The PDK used here is ASAP7 with modified .lib files: the timing, capacitance and power values were changed, while the .lef, .gds and wire RC files are unchanged. All results below are for the modified .lib, and differ from what the original PDK gives.

`src/rtl/spi16_master_tx_if.sv`:
```
// Word handshake plus SPI pins between the fabric and a spi16_master_tx.
interface spi16_master_tx_if;
   logic [15:0] tx_data;
   logic        tx_valid;
   logic        tx_ready;
   logic        busy;
   logic [15:0] rx_data;
   logic        rx_valid;
   logic        spi_cs;
   logic        spi_sck;
   logic        spi_mosi;
   logic        spi_miso;

   modport master (
      input  tx_data, tx_valid, spi_miso,
      output tx_ready, busy, rx_data, rx_valid, spi_cs, spi_sck, spi_mosi
   );

   modport slave (
      output tx_data, tx_valid, spi_miso,
      input  tx_ready, busy, rx_data, rx_valid, spi_cs, spi_sck, spi_mosi
   );
endinterface

```
`src/rtl/spi16_master_tx.sv`:
```
// 16-bit SPI mode-0 initiator, MSB first; optional MISO capture via SPI16_MASTER_TX_RX_EN.
// Latency: cs falls 1 cycle after accept, cs low 34*CLK_DIV cycles, accept-to-accept 34*CLK_DIV+CS_GAP+2.
// Backpressure: tx_ready only in IDLE; tx_valid while busy is ignored.
module spi16_master_tx #(
   parameter int CLK_DIV = 12,
   parameter int CS_GAP  = 8
) (
   input  logic               clk,
   input  logic               rst,
   spi16_master_tx_if.master  bus
);
   localparam int HW = $clog2(CLK_DIV + 1);
   localparam int GW = $clog2(CS_GAP + 1);
   localparam logic [HW-1:0] HALF = HW'(CLK_DIV);
   localparam logic [GW-1:0] GAPN = GW'(CS_GAP);

   typedef enum logic [2:0] {IDLE, LEAD, SHIFT, TRAIL, GAP} state_t;

   state_t         state;
   logic [HW-1:0]  hcnt;
   logic [GW-1:0]  gcnt;
   logic [4:0]     bit_cnt;
   logic [15:0]    tx_sh;

`ifdef SPI16_MASTER_TX_RX_EN
   logic [15:0]    rx_sh;
   logic [15:0]    rx_q;
   assign bus.rx_data = rx_q;
`else
   assign bus.rx_data = 16'h0000;
`endif

   always_ff @(posedge clk or posedge rst) begin
      if (rst) begin
         state        <= IDLE;
         hcnt         <= '0;
         gcnt         <= '0;
         bit_cnt      <= '0;
         tx_sh        <= '0;
         bus.tx_ready <= 1'b1;
         bus.busy     <= 1'b0;
         bus.spi_cs   <= 1'b1;
         bus.spi_sck  <= 1'b0;
         bus.spi_mosi <= 1'b0;
         bus.rx_valid <= 1'b0;
`ifdef SPI16_MASTER_TX_RX_EN
         rx_sh        <= '0;
         rx_q         <= '0;
`endif
      end else begin
         bus.rx_valid <= 1'b0;
         case (state)
            IDLE: begin
               if (bus.tx_valid) begin
                  tx_sh        <= bus.tx_data;
                  bus.tx_ready <= 1'b0;
                  bus.busy     <= 1'b1;
                  hcnt         <= '0;
                  state        <= LEAD;
               end
            end
            LEAD: begin
               // First LEAD cycle only drops cs; the CLK_DIV low phase starts after it.
               if (bus.spi_cs) begin
                  bus.spi_cs   <= 1'b0;
                  bus.spi_mosi <= tx_sh[15];
                  hcnt         <= HW'(1);
               end else if (hcnt == HALF) begin
                  bus.spi_sck <= 1'b1;
                  hcnt        <= HW'(1);
                  bit_cnt     <= 5'd0;
`ifdef SPI16_MASTER_TX_RX_EN
                  rx_sh       <= {rx_sh[14:0], bus.spi_miso};
`endif
                  state       <= SHIFT;
               end else begin
                  hcnt <= hcnt + 1'b1;
               end
            end
            SHIFT: begin
               if (hcnt != HALF) begin
                  hcnt <= hcnt + 1'b1;
               end else begin
                  hcnt <= HW'(1);
                  if (bus.spi_sck) begin
                     bus.spi_sck <= 1'b0;
                     bit_cnt     <= bit_cnt + 5'd1;
                     if (bit_cnt != 5'd15) begin
                        tx_sh        <= {tx_sh[14:0], 1'b0};
                        bus.spi_mosi <= tx_sh[14];
                     end
                  end else if (bit_cnt == 5'd16) begin
                     state <= TRAIL;
                  end else begin
                     bus.spi_sck <= 1'b1;
`ifdef SPI16_MASTER_TX_RX_EN
                     rx_sh       <= {rx_sh[14:0], bus.spi_miso};
`endif
                  end
               end
            end
            TRAIL: begin
               if (hcnt == HALF) begin
                  bus.spi_cs   <= 1'b1;
                  bus.spi_mosi <= 1'b0;
                  bus.rx_valid <= 1'b1;
`ifdef SPI16_MASTER_TX_RX_EN
                  rx_q         <= rx_sh;
`endif
                  gcnt         <= GW'(1);
                  state        <= GAP;
               end else begin
                  hcnt <= hcnt + 1'b1;
               end
            end
            GAP: begin
               if (gcnt == GAPN) begin
                  bus.tx_ready <= 1'b1;
                  bus.busy     <= 1'b0;
                  state        <= IDLE;
               end else begin
                  gcnt <= gcnt + 1'b1;
               end
            end
            default: state <= IDLE;
         endcase
      end
   end
endmodule

```
`src/flat_wrapper.sv`:
```
// flat-port wrapper written by rule: the top's interface ports become plain ports
module spi16_master_tx_flat 
#(
   parameter int CLK_DIV = 12,
   parameter int CS_GAP  = 8
)
  (clk, rst, bus_tx_data, bus_tx_valid, bus_spi_miso, bus_tx_ready, bus_busy, bus_rx_data, bus_rx_valid, bus_spi_cs, bus_spi_sck, bus_spi_mosi);
  spi16_master_tx_if bus_i ();
  input  logic clk;
  input  logic rst;
  input wire logic [$bits(bus_i.tx_data)-1:0] bus_tx_data;
  input wire logic [$bits(bus_i.tx_valid)-1:0] bus_tx_valid;
  input wire logic [$bits(bus_i.spi_miso)-1:0] bus_spi_miso;
  output wire logic [$bits(bus_i.tx_ready)-1:0] bus_tx_ready;
  output wire logic [$bits(bus_i.busy)-1:0] bus_busy;
  output wire logic [$bits(bus_i.rx_data)-1:0] bus_rx_data;
  output wire logic [$bits(bus_i.rx_valid)-1:0] bus_rx_valid;
  output wire logic [$bits(bus_i.spi_cs)-1:0] bus_spi_cs;
  output wire logic [$bits(bus_i.spi_sck)-1:0] bus_spi_sck;
  output wire logic [$bits(bus_i.spi_mosi)-1:0] bus_spi_mosi;
  assign bus_i.tx_data = bus_tx_data;
  assign bus_i.tx_valid = bus_tx_valid;
  assign bus_i.spi_miso = bus_spi_miso;
  assign bus_tx_ready = bus_i.tx_ready;
  assign bus_busy = bus_i.busy;
  assign bus_rx_data = bus_i.rx_data;
  assign bus_rx_valid = bus_i.rx_valid;
  assign bus_spi_cs = bus_i.spi_cs;
  assign bus_spi_sck = bus_i.spi_sck;
  assign bus_spi_mosi = bus_i.spi_mosi;
  spi16_master_tx #(.CLK_DIV(CLK_DIV), .CS_GAP(CS_GAP)) u_core (.clk(clk), .rst(rst), .bus(bus_i));
endmodule
```
`config.mk`:
```
export PLATFORM = asap7
export DESIGN_NAME = spi16_master_tx_flat
export DESIGN_NICKNAME = d
export VERILOG_FILES = /design/src/rtl/spi16_master_tx_if.sv /design/src/rtl/spi16_master_tx.sv /design/src/flat_wrapper.sv
export SDC_FILE = /design/constraint.sdc
export NUM_CORES = 1
export LEC_CHECK = 0
export ABC_AREA = 1
export BUFFER_PORTS_ARGS = -buffer_cell BUFx2_ASAP7_75t_R
export CAP_MARGIN = 40
export CORE_ASPECT_RATIO = 0.5
export CORE_MARGIN = 1
export CORE_UTILIZATION = 53
export CORNER = TC
export CTS_CLUSTER_SIZE = 40
export DETAILED_ROUTE_END_ITERATION = 10
export PLACE_DENSITY_LB_ADDON = 0.1
export SLEW_MARGIN = 20
export SYNTH_ARGS = -nofsm -noshare
export SYNTH_HDL_FRONTEND = slang
export SYNTH_SLANG_ARGS = --single-unit
export TC_NLDM_LIB_FILES = /design/modified/asap7sc7p5t_AO_RVT_TT_nldm_211120.lib /design/modified/asap7sc7p5t_INVBUF_RVT_TT_nldm_220122.lib /design/modified/asap7sc7p5t_OA_RVT_TT_nldm_211120.lib /design/modified/asap7sc7p5t_SIMPLE_RVT_TT_nldm_211120.lib /design/modified/asap7sc7p5t_SEQ_RVT_TT_nldm_220123.lib
```
`constraint.sdc`:
```
# times in ps, capacitances in fF
create_clock -name clk -period 190 [get_ports clk]
set_clock_uncertainty 5 [all_clocks]
set_input_delay 19 -clock clk [delete_from_list [all_inputs] [get_ports clk]]
set_output_delay 19 -clock clk [all_outputs]
set_load 2 [all_outputs]
```
`asap7_excerpts/config.mk`:
```
# Excerpt of asap7/config.mk
# A value set with ?= is a default, which the design's own settings replace.
export DONT_USE_CELLS          = *x1p*_ASAP7* *xp*_ASAP7*
export DONT_USE_CELLS          += SDF* ICG*
export IO_PLACER_H             ?= M4
export IO_PLACER_V             ?= M5
export MIN_ROUTING_LAYER       ?= M2
export MIN_CLK_ROUTING_LAYER   ?= M4
export MAX_ROUTING_LAYER       ?= M7
```
`asap7_excerpts/tech.lef`:
```
# Excerpt of asap7/lef/asap7_tech_1x_201209.lef
LAYER M1
  TYPE ROUTING ;
  DIRECTION VERTICAL ;
  PITCH 0.036 ;
  WIDTH 0.018 ;
END M1
LAYER M2
  TYPE ROUTING ;
  DIRECTION HORIZONTAL ;
  WIDTH 0.018 ;
  PITCH 0.045 0.036 ;
END M2
LAYER M3
  TYPE ROUTING ;
  DIRECTION VERTICAL ;
  PITCH 0.036 ;
  WIDTH 0.018 ;
END M3
LAYER M4
  TYPE ROUTING ;
  DIRECTION HORIZONTAL ;
  PITCH 0.048 ;
  WIDTH 0.024 ;
END M4
LAYER M5
  TYPE ROUTING ;
  DIRECTION VERTICAL ;
  PITCH 0.048 ;
  WIDTH 0.024 ;
END M5
LAYER M6
  TYPE ROUTING ;
  DIRECTION HORIZONTAL ;
  PITCH 0.064 ;
  WIDTH 0.032 ;
END M6
LAYER M7
  TYPE ROUTING ;
  DIRECTION VERTICAL ;
  PITCH 0.064 ;
  WIDTH 0.032 ;
  TYPE ROUTING ;
  DIRECTION VERTICAL ;
END M7
# Excerpt of asap7/lef/asap7sc7p5t_28_R_1x_220121a.lef
SITE asap7sc7p5t
  CLASS CORE ;
  SIZE 0.054 BY 0.270 ;
END asap7sc7p5t
```
`asap7_excerpts/setRC.tcl`:
```
# Excerpt of asap7/setRC.tcl
# kohm/um and fF/um, for estimates until the routed wires are extracted.
set_layer_rc -layer M2 -resistance 4.62311E-02 -capacitance 1.84542E-01
set_layer_rc -layer M3 -resistance 3.63251E-02 -capacitance 1.53955E-01
set_layer_rc -layer M4 -resistance 2.03083E-02 -capacitance 1.89434E-01
set_layer_rc -layer M5 -resistance 1.93005E-02 -capacitance 1.71593E-01
set_layer_rc -layer M6 -resistance 1.18619E-02 -capacitance 1.76146E-01
set_layer_rc -layer M7 -resistance 1.25311E-02 -capacitance 1.47030E-01
set_wire_rc -signal -resistance 3.23151E-02 -capacitance 1.73323E-01
set_wire_rc -clock -resistance 5.13971E-02 -capacitance 1.44549E-01
```
`asap7_excerpts/modified/cells.lib`:
```
/* modified .lib (not the original values) */
/* An excerpt, not the whole library; the values are the modified ones that the flow read. It holds,
   for a selection of cell families, the type with the most instances after synthesis of the first
   run. Some cells of the worst setup path after layout of the first run are included. Delay tables
   are given for some arcs of that path, cut to the rows and columns near its slews and loads. The
   other tables are samples, cut to their first index points. All files have the units and
   conditions of the first. Other cells, attributes and tables are omitted. */
/* /design/modified/asap7sc7p5t_AO_RVT_TT_nldm_211120.lib (modified) */
library (asap7sc7p5t_AO_RVT_TT_nldm_211120) {
  delay_model : table_lookup;
  capacitive_load_unit (1,ff);
  leakage_power_unit : "1pW";
  time_unit : "1ps";
  voltage_unit : "1V";
  nom_voltage : 0.7;
  lu_table_template (delay_template_7x7_x1) {
    variable_1 : input_net_transition;
    variable_2 : total_output_net_capacitance;
  }
  power_lut_template (power_template_7x7_x1) {
    variable_1 : input_transition_time;
    variable_2 : total_output_net_capacitance;
  }
  cell (AO21x1_ASAP7_75t_R) {
    area : 0.08748;
    leakage_power () {
      value : 80.0798;
    }
    pin (Y) {
      direction : output;
      function : "(A1 * A2) + (B)";
      internal_power () {
        related_pin : "B";
        when : "(!A1 * !A2)";
        rise_power (power_template_7x7_x1) {
          index_1 ("5, 10, 20");
          index_2 ("0.72, 1.44, 2.88");
          values ( \
            "0.0707504, 0.0735882, 0.0759115", \
            "0.0678384, 0.0705159, 0.0729246", \
            "0.0649852, 0.0672418, 0.0702814" \
          );
        }
      }
    }
    pin (A1) {
      direction : input;
      capacitance : 0.711712;
    }
    pin (A2) {
      direction : input;
      capacitance : 0.729626;
    }
    pin (B) {
      direction : input;
      capacitance : 0.730543;
    }
  }
  cell (AOI21x1_ASAP7_75t_R) {
    area : 0.11664;
    pin (Y) {
      direction : output;
      function : "(!A1 * !B) + (!A2 * !B)";
      timing () {
        related_pin : "A1";
        timing_sense : negative_unate;
        timing_type : combinational;
        cell_fall (delay_template_7x7_x1) {
          index_1 ("20, 40");
          index_2 ("1.44, 2.88, 5.76");
          values ( \
            "10.2646, 13.2622, 18.8823", \
            "13.3736, 17.2889, 23.6181" \
          );
        }
      }
    }
    pin (A1) {
      direction : input;
      capacitance : 1.42403;
    }
    pin (A2) {
      direction : input;
      capacitance : 1.23301;
    }
    pin (B) {
      direction : input;
      capacitance : 1.45199;
    }
  }
}
/* /design/modified/asap7sc7p5t_INVBUF_RVT_TT_nldm_220122.lib (modified) */
library (asap7sc7p5t_INVBUF_RVT_TT_nldm_211120) {
  lu_table_template (delay_template_7x7_x1) {
    variable_1 : input_net_transition;
    variable_2 : total_output_net_capacitance;
  }
  cell (BUFx2_ASAP7_75t_R) {
    area : 0.0729;
    leakage_power () {
      value : 95.4982;
    }
    pin (Y) {
      direction : output;
      function : "A";
    }
    pin (A) {
      direction : input;
      capacitance : 0.550307;
    }
  }
  cell (BUFx6f_ASAP7_75t_R) {
    area : 0.1458;
    pin (Y) {
      direction : output;
      function : "A";
      timing () {
        related_pin : "A";
        timing_sense : positive_unate;
        timing_type : combinational;
        cell_rise (delay_template_7x7_x1) {
          index_1 ("10, 20, 40, 80");
          index_2 ("11.52, 23.04, 46.08, 92.16");
          values ( \
            "15.2427, 20.4875, 30.7358, 51.1082", \
            "17.4062, 22.6463, 32.8388, 53.172", \
            "20.7756, 26.0419, 36.2562, 56.6304", \
            "25.3877, 30.6608, 40.8997, 61.2374" \
          );
        }
      }
    }
    pin (A) {
      direction : input;
      capacitance : 1.23896;
    }
  }
  cell (INVx1_ASAP7_75t_R) {
    area : 0.04374;
    leakage_power () {
      value : 28.6489;
    }
    pin (Y) {
      direction : output;
      function : "!A";
    }
    pin (A) {
      direction : input;
      capacitance : 0.911294;
    }
  }
  cell (INVx3_ASAP7_75t_R) {
    area : 0.0729;
    pin (Y) {
      direction : output;
      function : "!A";
      timing () {
        related_pin : "A";
        timing_sense : negative_unate;
        timing_type : combinational;
        cell_rise (delay_template_7x7_x1) {
          index_1 ("10, 20");
          index_2 ("1.44, 2.88");
          values ( \
            "5.06537, 6.55001", \
            "6.72504, 8.70311" \
          );
        }
      }
    }
    pin (A) {
      direction : input;
      capacitance : 2.59728;
    }
  }
}
/* /design/modified/asap7sc7p5t_OA_RVT_TT_nldm_211120.lib (modified) */
library (asap7sc7p5t_OA_RVT_TT_nldm_211120) {
  lu_table_template (delay_template_7x7_x1) {
    variable_1 : input_net_transition;
    variable_2 : total_output_net_capacitance;
  }
  cell (OAI21x1_ASAP7_75t_R) {
    area : 0.11664;
    leakage_power () {
      value : 100.861;
    }
    pin (Y) {
      direction : output;
      function : "(!A1 * !A2) + (!B)";
      timing () {
        related_pin : "A1";
        timing_sense : negative_unate;
        timing_type : combinational;
        cell_rise (delay_template_7x7_x1) {
          index_1 ("5, 10");
          index_2 ("0.72, 1.44, 2.88");
          values ( \
            "7.64538, 9.75424, 13.9395", \
            "8.76796, 10.898, 15.1097" \
          );
        }
      }
    }
    pin (A1) {
      direction : input;
      capacitance : 1.35713;
    }
    pin (A2) {
      direction : input;
      capacitance : 1.16205;
    }
    pin (B) {
      direction : input;
      capacitance : 1.52584;
    }
  }
}
/* /design/modified/asap7sc7p5t_SIMPLE_RVT_TT_nldm_211120.lib (modified) */
library (asap7sc7p5t_SIMPLE_RVT_TT_nldm_211120) {
  lu_table_template (delay_template_7x7_x1) {
    variable_1 : input_net_transition;
    variable_2 : total_output_net_capacitance;
  }
  power_lut_template (power_template_7x7_x1) {
    variable_1 : input_transition_time;
    variable_2 : total_output_net_capacitance;
  }
  cell (AND2x2_ASAP7_75t_R) {
    area : 0.08748;
    leakage_power () {
      value : 98.8588;
    }
    pin (Y) {
      direction : output;
      function : "(A * B)";
      timing () {
        related_pin : "A";
        timing_sense : positive_unate;
        timing_type : combinational;
        cell_rise (delay_template_7x7_x1) {
          index_1 ("5, 10, 20");
          index_2 ("1.44, 2.88, 5.76");
          values ( \
            "18.2481, 21.613, 27.4593", \
            "19.3856, 22.7404, 28.6091", \
            "21.5535, 24.9025, 30.7563" \
          );
        }
      }
    }
    pin (A) {
      direction : input;
      capacitance : 0.546158;
    }
    pin (B) {
      direction : input;
      capacitance : 0.594744;
    }
  }
  cell (NAND2x1_ASAP7_75t_R) {
    area : 0.08748;
    leakage_power () {
      value : 80.2872;
    }
    pin (Y) {
      direction : output;
      function : "(!A) + (!B)";
      timing () {
        related_pin : "A";
        timing_sense : negative_unate;
        timing_type : combinational;
        cell_rise (delay_template_7x7_x1) {
          index_1 ("5, 10");
          index_2 ("0.72, 1.44, 2.88");
          values ( \
            "9.44316, 12.1406, 17.4017", \
            "11.0042, 13.7901, 19.0337" \
          );
        }
      }
    }
    pin (A) {
      direction : input;
      capacitance : 1.109;
    }
    pin (B) {
      direction : input;
      capacitance : 1.10917;
    }
  }
  cell (NOR2x1_ASAP7_75t_R) {
    area : 0.08748;
    leakage_power () {
      value : 60.7265;
    }
    pin (Y) {
      direction : output;
      function : "(!A * !B)";
      internal_power () {
        related_pin : "B";
        rise_power (power_template_7x7_x1) {
          index_1 ("5, 10, 20");
          index_2 ("0.72, 1.44, 2.88");
          values ( \
            "0.200711, 0.204645, 0.207471", \
            "0.194348, 0.200401, 0.20208", \
            "0.189979, 0.193204, 0.196787" \
          );
        }
      }
    }
    pin (A) {
      direction : input;
      capacitance : 0.961306;
    }
    pin (B) {
      direction : input;
      capacitance : 0.976493;
    }
  }
  cell (NOR3x2_ASAP7_75t_R) {
    area : 0.2916;
    pin (Y) {
      direction : output;
      function : "(!A * !B * !C)";
      timing () {
        related_pin : "A";
        timing_sense : negative_unate;
        timing_type : combinational;
        cell_rise (delay_template_7x7_x1) {
          index_1 ("10, 20, 40");
          index_2 ("5.76, 11.52");
          values ( \
            "14.1892, 22.397", \
            "16.2694, 24.6299", \
            "20.3383, 28.893" \
          );
        }
      }
    }
    pin (A) {
      direction : input;
      capacitance : 2.55634;
    }
    pin (B) {
      direction : input;
      capacitance : 2.49997;
    }
    pin (C) {
      direction : input;
      capacitance : 2.30619;
    }
  }
  cell (OR3x1_ASAP7_75t_R) {
    area : 0.08748;
    leakage_power () {
      value : 118.544;
    }
    pin (Y) {
      direction : output;
      function : "(A) + (B) + (C)";
      timing () {
        related_pin : "A";
        timing_sense : positive_unate;
        timing_type : combinational;
        cell_rise (delay_template_7x7_x1) {
          index_1 ("5, 10");
          index_2 ("0.72, 1.44");
          values ( \
            "8.38196, 10.3099", \
            "9.43765, 11.362" \
          );
        }
      }
    }
    pin (A) {
      direction : input;
      capacitance : 0.615169;
    }
    pin (B) {
      direction : input;
      capacitance : 0.575184;
    }
    pin (C) {
      direction : input;
      capacitance : 0.575482;
    }
  }
  cell (TIEHIx1_ASAP7_75t_R) {
    area : 0.04374;
    leakage_power () {
      value : 0.666393;
    }
    pin (H) {
      direction : output;
      function : "1";
    }
  }
  cell (XNOR2x2_ASAP7_75t_R) {
    area : 0.16038;
    leakage_power () {
      value : 260.191;
    }
    pin (Y) {
      direction : output;
      function : "(A * B) + (!A * !B)";
      timing () {
        related_pin : "A";
        timing_sense : positive_unate;
        timing_type : combinational;
        when : "B";
        cell_rise (delay_template_7x7_x1) {
          index_1 ("5, 10, 20");
          index_2 ("1.44, 2.88, 5.76");
          values ( \
            "17.4284, 20.3697, 25.4208", \
            "18.3473, 21.2882, 26.3404", \
            "20.1366, 23.0677, 28.1011" \
          );
        }
      }
    }
    pin (A) {
      direction : input;
      capacitance : 1.0991;
    }
    pin (B) {
      direction : input;
      capacitance : 1.06259;
    }
  }
}
/* /design/modified/asap7sc7p5t_SEQ_RVT_TT_nldm_220123.lib (modified) */
library (asap7sc7p5t_SEQ_RVT_TT_nldm_220123) {
  lu_table_template (delay_template_7x7) {
    variable_1 : input_net_transition;
    variable_2 : total_output_net_capacitance;
  }
  power_lut_template (passive_power_template_7x1) {
    variable_1 : input_transition_time;
  }
  cell (DFFASRHQNx1_ASAP7_75t_R) {
    area : 0.37908;
    leakage_power () {
      value : 158.705;
    }
    pin (QN) {
      direction : output;
      function : "IQN";
      timing () {
        related_pin : "CLK";
        timing_sense : non_unate;
        timing_type : rising_edge;
        cell_rise (delay_template_7x7) {
          index_1 ("5, 10, 20");
          index_2 ("2.88, 5.76");
          values ( \
            "44.8511, 54.585", \
            "46.044, 55.7785", \
            "48.3648, 58.0959" \
          );
        }
      }
    }
    pin (CLK) {
      direction : input;
      capacitance : 0.467528;
      internal_power () {
        when : "(!D * !RESETN * !SETN * !QN)";
        rise_power (passive_power_template_7x1) {
          index_1 ("5, 10");
          values ( \
            "0.152198, 0.150542" \
          );
        }
      }
    }
    pin (D) {
      direction : input;
      capacitance : 0.567296;
    }
    pin (RESETN) {
      direction : input;
      capacitance : 0.747188;
    }
    pin (SETN) {
      direction : input;
      capacitance : 1.09024;
    }
    ff (IQN,IQNN) {
      clear : "!SETN";
      clocked_on : "CLK";
      next_state : "!D";
      preset : "!RESETN";
    }
  }
}
```
# results with the modified .lib
; ---- Word-level counts from Yosys, hierarchy flattened
; Index checks and enable logic that the tools add are counted.
[totals]
ff_bits = 38
in_bits = 20
out_inout_bits = 22
elab_cells = 102
[classes]
n_addsub = 3
n_eq_ne = 22
n_mux = 49
reduce_logical = 17
[ops]
columns = cell, n
row1 = 16-bit two-way mux, 4
row2 = 16-bit one-hot mux with 2 select lines, 1
row3 = 4-bit two-way mux, 7
row4 = 3-bit two-way mux, 8
row5 = 5-bit two-way mux, 4
row6 = 1-bit two-way mux, 16
row7 = 4-bit one-hot mux with 4 select lines, 1
row8 = 3-bit one-hot mux with 5 select lines, 1
row9 = 2-bit by 1-bit inequality test with 1-bit output (second input constant), 7
row10 = 2-bit inequality test (second input constant), 6
row11 = 5-bit one-hot mux with 2 select lines, 1
row12 = 5-bit AND reduction, 2
row13 = 2-bit nonzero test, 5
row14 = 3-bit AND reduction, 3
row15 = 4-bit by 1-bit adder with 4-bit output (second input constant), 2
row16 = 4-bit == test (second input constant), 2
row17 = 1-bit one-hot mux with 2 select lines, 4
row18 = 4-bit one-hot mux with 2 select lines, 1
row19 = 8-bit AND reduction, 1
row20 = 3-bit by 2-bit == test with 1-bit output (second input constant), 2
row21 = 6-bit AND reduction, 1
row22 = 5-bit by 1-bit adder with 5-bit output (second input constant), 1
row23 = 5-bit == test (second input constant), 1
row24 = 5-bit by 4-bit inequality test with 1-bit output (second input constant), 1
row25 = other kinds (9), 9

; ---- Depth between registers and ports, before layout
; Gate-level depths: netlist of the first run.
[depth]
depth_word = 5
mapped_depth = 9

; ---- Worst setup path after synthesis of the first run
; No wires, ideal clock.
[synth_timing]
kind = register -> register
start = register u_core.state[2]
end = register u_core.tx_sh[10]
arrival_time_ps = 184.0
t_required_ps = 172.2
path_slack_ps = -11.8
path_stages_with_launch = 9
n_path_buf = 1
path_cell_list = DFFASRHQNx1 INVx4 NOR2x2 INVx3 NOR2x2 NOR3x2 BUFx3 AOI21x1 NOR2x2
[synth_via]
elab_chain_len = 3
word_cells_on_any_way = 9
[synth_lines]
columns = item, line_no
row1 = start: declaration, spi16_master_tx.sv:19  ; state_t state;
row2 = start signal: assignment, spi16_master_tx.sv:35  ; state <= IDLE;
row3 = start signal: assignment, spi16_master_tx.sv:59  ; state <= LEAD;
row4 = start signal: assignment, spi16_master_tx.sv:75  ; state <= SHIFT;
row5 = 3-bit by 2-bit == test with 1-bit output or 3-bit zero test (tied branches), spi16_master_tx.sv:52  ; case (state)
row6 = 2-bit by 1-bit inequality test with 1-bit output (no source line) (tied with other cells), -
row7 = 5-bit AND reduction (no source line), -
row8 = end signal: assignment, spi16_master_tx.sv:55  ; tx_sh <= bus.tx_data;
row9 = end signal: assignment, spi16_master_tx.sv:89  ; tx_sh <= {tx_sh[14:0], 1'b0};
row10 = end: declaration, spi16_master_tx.sv:23  ; logic [15:0] tx_sh;
; Several ways; a longest one is shown, not always the timed one.
; A chain may end at the register's enable or synchronous reset.

; ---- Worst setup path after layout of the first run
[layout_timing]
start = register u_core.state[1]
end = register u_core.tx_sh[14]
; Same word-level chain as after synthesis.

; ---- Cells and area after synthesis of the first run, for the excerpt's cell types
[synth_cells_by_type]
columns = lib_cell, n, total_area_um2
row1 = NOR2x1, 46, 4.024
row2 = INVx1, 42, 1.837
row3 = DFFASRHQNx1, 38, 14.405
row4 = AO21x1, 28, 2.449
row5 = AOI21x1, 23, 2.683
row6 = BUFx2, 19, 1.385
row7 = OR3x1, 15, 1.312
row8 = OAI21x1, 14, 1.633
row9 = NOR3x2, 11, 3.208
row10 = NAND2x1, 11, 0.962
row11 = BUFx6f, 3, 0.437
row12 = INVx3, 2, 0.146
row13 = XNOR2x2, 1, 0.160
row14 = AND2x2, 1, 0.087
row15 = TIEHIx1, 1, 0.044
row16 = types not in the excerpt (18), 50, 6.619
row17 = total, 305, 41.393

; ---- Worst setup path after layout of the first run, arc by arc
; With extracted wires. A load is pins plus wire; the timer also models wire resistance, so a delay can differ from the table's value at that load.
[layout_launch]
kind = register -> register
launch_clock_arrival_ps = 35.6
[layout_path_arcs]
columns = lib_cell, pins, edge_in_out, wire_delay_in_ps, in_slew_ps, fanout, output_load_fF, cell_delay_ps
row1 = DFFASRHQNx1, CLK to QN, rise to rise, 0.0, 15.3, 6, 4.76, 53.4
row2 = BUFx3, A to Y, rise to rise, 0.4, 39.8, 3, 3.65, 19.2
row3 = NOR2x2, A to Y, rise to fall, 0.2, 10.5, 2, 3.39, 9.9
row4 = INVx3, A to Y, fall to rise, 0.3, 12.5, 2, 2.48, 6.6
row5 = NOR2x2, A to Y, rise to fall, 0.2, 7.6, 2, 3.59, 9.5
row6 = NOR3x2, A to Y, fall to rise, 0.2, 14.1, 2, 6.05, 15.1
row7 = BUFx6f, A to Y, rise to rise, 0.8, 25.5, 16, 25.02, 21.0
row8 = AOI21x1, A1 to Y, rise to fall, 7.7, 37.8, 1, 1.90, 14.2
row9 = NOR2x2, A to Y, fall to rise, 0.1, 16.2, 1, 0.73, 7.8
[layout_capture]
arrival_time_ps = 202.4
t_required_ps = 209.2
path_slack_ps = 6.8

# results with the modified .lib
==> out/summary.md, run 1 <==
Data on the critical path is required at its endpoint by 209 ps. The number of different library cells used by synthesis comes to 33. The run gives 2672 as the via count of the first global-routing pass. The kind of cell adding the most delay to the critical path is flip-flops. The tools report the worst IR drop on VDD as 3.11 mV. The tools report the placement row count as 22.

The sum of M4 wire segment lengths after detailed routing is 61 µm, and the x dimension of the die is 14.5 µm. For the worst setup path, the data arrival time is 202 ps. For this block, the initial DRC count from the detailed router was 31. In the final routing, the length of wire on M2 measures 284 µm.

Gates resized during post-CTS repair numbered 0. The tools report the starting density of the core as 56.1%. Time the final worst path needs with I/O delays and setup: 183 ps. The run gives 1 as the number of synthesis warnings.

The critical path's largest stage delay is 53 ps, and the count of buffering cells on the critical path with inverters included is 3. The classification of the worst-slack hold path is in -> async. The tools report the total of max-cap violations as 0. Yosys attributes the largest share of cell area to DFFASRHQNx1_ASAP7_75t_R, NOR2x1_ASAP7_75t_R, NOR3x2_ASAP7_75t_R. Once layout is done, the placed cells without fillers occupy 49.0 µm².

The proportion of synthesized flip-flops having asynchronous set or reset was 100%; the final wirelength was 688 µm. The clock sink total was 38; the I/O pin count was 42. The layout net count is 420. The average vias per placed instance is 5.98, and the final max-slew violation count is 0. For this run the aggregate overflow at the end of global routing stands at 0. The logs give 2 for the number of levels the H-tree was split into and 0 for the final count of negative-setup-slack endpoints.

The cell at the root of the clock tree was BUFx4_ASAP7_75t_R. The run gives 37 ps as the clock latency of the later-clocked register in the worst-skew pair. Cells with a size suffix above 1 make up 28.7% of the layout. The filler cell count was 394; the area of the mapped netlist was 41.4 µm². The largest net degree at the start of global routing was 24. Counting the buffers created by CTS gives 5. Clock-pin slew of the registers on the worst-case setup and hold paths: 15 ps. Setup repair after global routing left no endpoint under its margin.

The height of the die came out at 8.25 µm. For the pin with the worst max-slew slack, the measured transition is 107 ps. The startpoint kind of the worst setup timing path is a flip-flop.

The placed instances occupy a cell area of 48.0 µm². In the finished design, the share of the clock period the worst path needs comes to 96.4%. The detailed router used layers up to and including M5.

Final hold slack: 3.29 ps. Port buffering added 24 buffers. The logs give 5460 MHz for the maximum clock frequency and 445 for the post-layout instance count excluding filler cells. After legalization and detailed placement, the total HPWL measured 537 µm.

In the post-synthesis netlist, the cell with the most instances is NOR2x1_ASAP7_75t_R. TritonCTS built the clock tree. Highest fanout seen on the critical path: 16. In this run, placement finished with an instance count of 435. The fraction of post-synthesis cell area in the top cell type by area is 34.8%, and the synthesized area per cell is 0.136 µm².

Counting stages on the worst path, the most repeated cell is NOR2x2_ASAP7_75t_R. The run gives 0 as the number of nets with antenna violations after detailed routing. The number of antenna cells inserted came out at 0.

The worst setup path is captured at a flip-flop. The number of endpoints with negative hold slack in the final report was 0; the total number of vias was 2660. For this design, the slowest cell found on the critical path is DFFASRHQNx1_ASAP7_75t_R. After detailed routing, the number of remaining DRC violations is 0. The post-detailed-route wirelength per cell was 1.55 µm; the count of hold-fix buffers inserted at cts was 0.

The run gives 3 as the iteration count of the initial detailed-routing pass. The area added between synthesis and finish was 18.3%; the routability-driven placement congestion ratio was 0.536. The synthesized design spends more area on one cell type than any other, namely DFFASRHQNx1_ASAP7_75t_R. The die covers 120 µm². The overall power came out at 0.255 mW. The global-route wire length before repair is 1180 µm. Among all flip-flop cells after synthesis, the most frequent one is DFFASRHQNx1_ASAP7_75t_R.

The commonest cells after synthesis are NOR2x1_ASAP7_75t_R, INVx1_ASAP7_75t_R, DFFASRHQNx1_ASAP7_75t_R. The logs give 35.4 nW for the leakage dissipation and 305 for the synthesized instance count. The critical path goes through BUFx3 > NOR2x2 > INVx3 > NOR2x2 > NOR3x2 > BUFx6f > AOI21x1 > NOR2x2. The worst setup path category was reg -> reg. The floorplan step defined a core boundary enclosing 73.8 µm². The flow ran to the end, and the final reports show no timing, DRC or antenna violations. Global routing consumed, over all layers together, 7.59% of the routing resources. Of the synthesized area, sequential elements account for 34.8%. Headroom to the max-slew limit came out at 66.5%.

The number of synthesized register bits works out to 38. The logs give 2 for the worst-case clock buffer depth and 325 µm for the wire length on M3. Post-CTS setup buffer count: 0. The total power divided by cell area works out to 5210 nW/µm².
## stage by stage
| stage | setup slack [ps] | setup TNS [ps] | utilization [%] |
|---|---|---|---|
| 6_report | 6.81 | 0 | 66.4 |
| 5_1_grt | 2.32 | 0 | 66.4 |
| 4_1_cts | 2.05 | 0 | 66.1 |
| 3_5_place_dp | 4.81 | 0 | 65.0 |
| 3_3_place_gp | 6.39 | 0 | 65.0 |
| 2_1_floorplan | -10.0 | -99.7 | - |
## flip-flops by register name (all words and copies together) (netlist names), 3 cells and up
register,count
u_core.tx_sh,16
u_core.bit_cnt,5
u_core.gcnt,4
u_core.hcnt,4
u_core.state,3
## cells in the final DEF (no fill, tap or decap), drive strengths merged, types with 2 or more instances in the layout
cell type   n
NOR3       20
OAI21      14
NOR2       62
BUF        71
OR2         2
DFFASRHQN  38
OA21        4
OR3        15
TIELO      16
OR4         2
INV        48
AO21       28
NAND2      13
AOI21      23
TIEHI      38
## power by group
group          leakage (nW)  internal [mW]  switching, mW
clock                 0.695         0.0731         0.0788
sequential             3.19         0.0805              0
combinational          31.5        0.00541         0.0170
total                  35.4          0.159         0.0958
## routing by layer
layer | GRT usage (%) | vias up
M7 | 0 | -
M6 | 0 | 0
M5 | 1.73 | 0
M4 | 3.41 | 20
M3 | 14.6 | 104
M2 | 17.3 | 1457
M1 | - | 1079
## worst paths after layout
check	from	cells after the start	to	slack, ps
worst max-delay path	u_core.state[1]	8	u_core.tx_sh[14]	7
worst min-delay path	rst	2	u_core.hcnt[0]	3
worst max register to register	u_core.state[1]	8	u_core.tx_sh[14]	7
worst min register to register	u_core.bus.tx_ready	1	u_core.bus.tx_ready	37
max in group asynchronous	rst	3	u_core.tx_sh[3]	123
min in group clk	bus_tx_data[5]	4	u_core.tx_sh[5]	7
## layout make-up
type	count	area, µm²	area share [%]
Sequential cell	38	14.4	29.4
Tie cell	54	2.36	4.82
Timing Repair Buffer	64	5.72	11.7
Multi-Input combinational cell	190	22.1	45.2
Clock inverter	1	0.0437	0.0893
Inverter	47	2.25	4.59
Clock buffer	7	0.787	1.61
Tap cell	44	1.28	2.62
## logic make-up (layout without fill, tap and decap cells)
logic type	Yosys count	after routing	synth area share, %
buffers and inverters	75	119	11.6
xor gates and xnor gates	2	2	0.775
AOI/OAI and AO/OA	72	72	18.5
other	2	54	0.211
and+or+nand+nor	116	116	34.2
DFF	38	38	34.8
No activity file was read; power rests on OpenSTA's default activity.
==> run 2, diff against run 1 <==
==> constraint.sdc (replaced) <==
# times in ps, capacitances in fF
create_clock -name clk -period 190 [get_ports clk]
set_clock_uncertainty 5 [all_clocks]
set_input_delay 9.5 -clock clk [delete_from_list [all_inputs] [get_ports clk]]
set_output_delay 9.5 -clock clk [all_outputs]
set_load 2 [all_outputs]
# results with the modified .lib
==> out/summary.md, run 2 (synthesis results as in run 1) <==
Per report_power, the combinational group accounts for 9.9% of the total. In this run the worst path has a maximum fanout of 10. The core region is 73.8 µm². The largest registers in the layout are u_core.tx_sh x16, u_core.bit_cnt x5. Cell at the root of the clock tree: BUFx4_ASAP7_75t_R. The tools report the critical path arrival as 203 ps.

The total power divided by cell area was 5570 nW/µm². Summed over all cells, the static leakage comes to 36.6 nW. For the worst IR drop on VDD, the log shows 3.17 mV.

The clock-pin slew of the registers on the worst-case setup and hold paths came out at 16 ps. Headroom to the max-slew limit came out at 83.6%. TritonCTS built the clock tree. For this run, the top clock speed supported by timing is 5460 MHz.

The floorplan step set the die width to 14.5 µm. The initial utilization of the core area, before any placement, comes to 56.1%. For the utilization of the core after routing, the log shows 68.4%. Dividing the detail-routed wire length by the instance count gives 1.50 µm. The logs give 6.90 ps for the worst setup margin and 0.535 for the routability-driven placement congestion ratio. The number of endpoints with negative hold slack in the final report came out at 0. The worst setup path is captured at a flip-flop.

Summed over all failing endpoints, the final setup total negative slack is 0 ps. The tightest min-delay check is of the in -> reg type. In this run, post-CTS repair resized a total of 0 instances. Setup violations remaining at the end of the flow were counted as 0. The worst-margin pin slew is 52.5 ps, and the share of the clock period used by the worst path after layout is 96.4%. In this run, flip-flops and latches consume 28.6% of the power. The leading cell type in the layout, fill and taps excluded was NOR2x1_ASAP7_75t_R.

Pin placement for this block handled 42 I/O pins. The final max-slew violation count came out at 0. The time the final worst path needs with I/O delays and setup is 183 ps, and the worst slack at placement is 3.33 ps. Using the TritonRoute via totals, the vias-per-cell ratio works out to 5.93. The number of levels the H-tree was split into is 2.

The detail route stage leaves a number of antenna-violating nets equal to 0. Across every metal layer, demand over resource in global routing totals 7.64%. In the final layout, the share of cells above drive strength 1 is 32.0%. For the clock share of power, the log shows 61.5%. The tool flagged a number of max-cap violations equal to 0. Counting the buffers created by CTS gives 5. The largest net degree at the start of global routing was 24. Setup repair after global routing left no endpoint under its margin. Post-layout instance count excluding filler cells: 463. The register with the most flip-flops in the layout has 16 of them.

Net switching is 36.1% of the power. The global-route wire length before repair came out at 1190 µm. The required time of the worst setup path is 210 ps.

The final hold slack was 1.75 ps; the reported net switching power was 0.101 mW. In this run the deepest clock path goes through 2 buffers. For the layout net count, the log shows 438.

Total number of vias: 2745. In this run, the number of DRC markers left after iteration 0 of detailed routing was 55. The run gives 0.179 mW as the internal power. The logs give 539 µm for the HPWL reported at the end of detailed placement and 0 for the overall overflow remaining after global route.

The via count of the first global-routing pass came out at 2708. The worst setup path is of the reg -> reg kind. For this design, the sink count on the clock tree is 38. The die area is 120 µm².

The placement row count was 22. STA classifies the critical path startpoint as a flip-flop. The first detailed-routing pass took 4 iterations. Leaving out fill and tap cells, the most frequent cells in the layout are NOR2x1_ASAP7_75t_R, INVx1_ASAP7_75t_R, BUFx2_ASAP7_75t_R, DFFASRHQNx1_ASAP7_75t_R, TIEHIx1_ASAP7_75t_R. The floorplan step set the die height to 8.25 µm.

The setup slack on the worst flop-to-flop path came out at 7 ps. After detailed routing, the total wire length is 696 µm. In the routed design, unresolved DRC markers number 0. Clock latency of the later-clocked register in the worst-skew pair: 37 ps. Port buffering added 24 buffers.

Register with the most flip-flops: u_core.tx_sh. The run gives 0 as the number of antenna cells inserted. The number of cells in the design after placement came out at 436. The flow ran to the end, and the final reports show no timing, DRC or antenna violations. Relative to the synthesized area, the layout overhead comes to 21.9%.
-- run 2: area by class of cell --
type | instances | area [µm²]
Multi-Input combinational cell | 190 | 22.1
Inverter | 47 | 2.25
Clock buffer | 7 | 0.919
Tie cell | 54 | 2.36
Fill cell | 397 | 23.3
Clock inverter | 1 | 0.0583
Tap cell | 44 | 1.28
Timing Repair Buffer | 82 | 7.06
Sequential cell | 38 | 14.4
-- run 2: per-layer routing --
layer	vias to the layer above	wire, µm	global-route usage (%)
M1	1115	-	-
M2	1487	280	17.4
M3	121	333	15.0
M4	22	65	3.24
M5	0	17	1.48
M6	0	0	0
M7	-	0	0
-- run 2: worst paths after layout --
path,startpoint,end,depth (start not counted)
worst max-delay path,u_core.state[2],u_core.tx_sh[1],7
worst min-delay path,bus_tx_data[14],u_core.tx_sh[14],4
worst max register to register,u_core.state[2],u_core.tx_sh[1],7
worst min register to register,u_core.gcnt[3],u_core.gcnt[3],1
max in group asynchronous,rst,u_core.bus.tx_ready,5
min in group asynchronous,rst,u_core.hcnt[0],5
-- run 2: worst max-delay path, stage by stage, from the launching register on --
cell                     delay (ps)
DFFASRHQNx1_ASAP7_75t_R          41
BUFx6f_ASAP7_75t_R               15
NAND2x2_ASAP7_75t_R              12
OR3x1_ASAP7_75t_R                22
OAI21x1_ASAP7_75t_R              23
BUFx6f_ASAP7_75t_R               24
NOR3x1_ASAP7_75t_R               16
NOR2x1_ASAP7_75t_R                8
-- run 2: what timing repair did --
| action | 4_1_cts | 5_1_grt |
|---|---|---|
| endpoints found under the hold margin | 51 | 1 |
| setup endpoints to repair | 0 | 20 |
| setup buffers | 0 | 3 |
| hold buffers | 15 | 1 |
-- run 2: per-stage QoR --
step | area (µm²) | total power, mW
2_1_floorplan | 43.7 | 0.101
3_3_place_gp | 48.0 | 0.104
3_5_place_dp | 48.0 | 0.104
4_1_cts | 50.1 | 0.283
5_1_grt | 50.4 | 0.293
6_report | 50.4 | 0.281
-- run 2: power groups by stage --
| stage | Clock (mW) | Combinational (mW) | Sequential (mW) |
|---|---|---|---|
| floorplan | 0 | 0.0186 | 0.0824 |
| global placement | 0 | 0.0218 | 0.0824 |
| detailed placement | 0 | 0.0219 | 0.0824 |
| CTS | 0.175 | 0.0269 | 0.0804 |
| global route | 0.183 | 0.0300 | 0.0803 |
| finish | 0.173 | 0.0278 | 0.0804 |
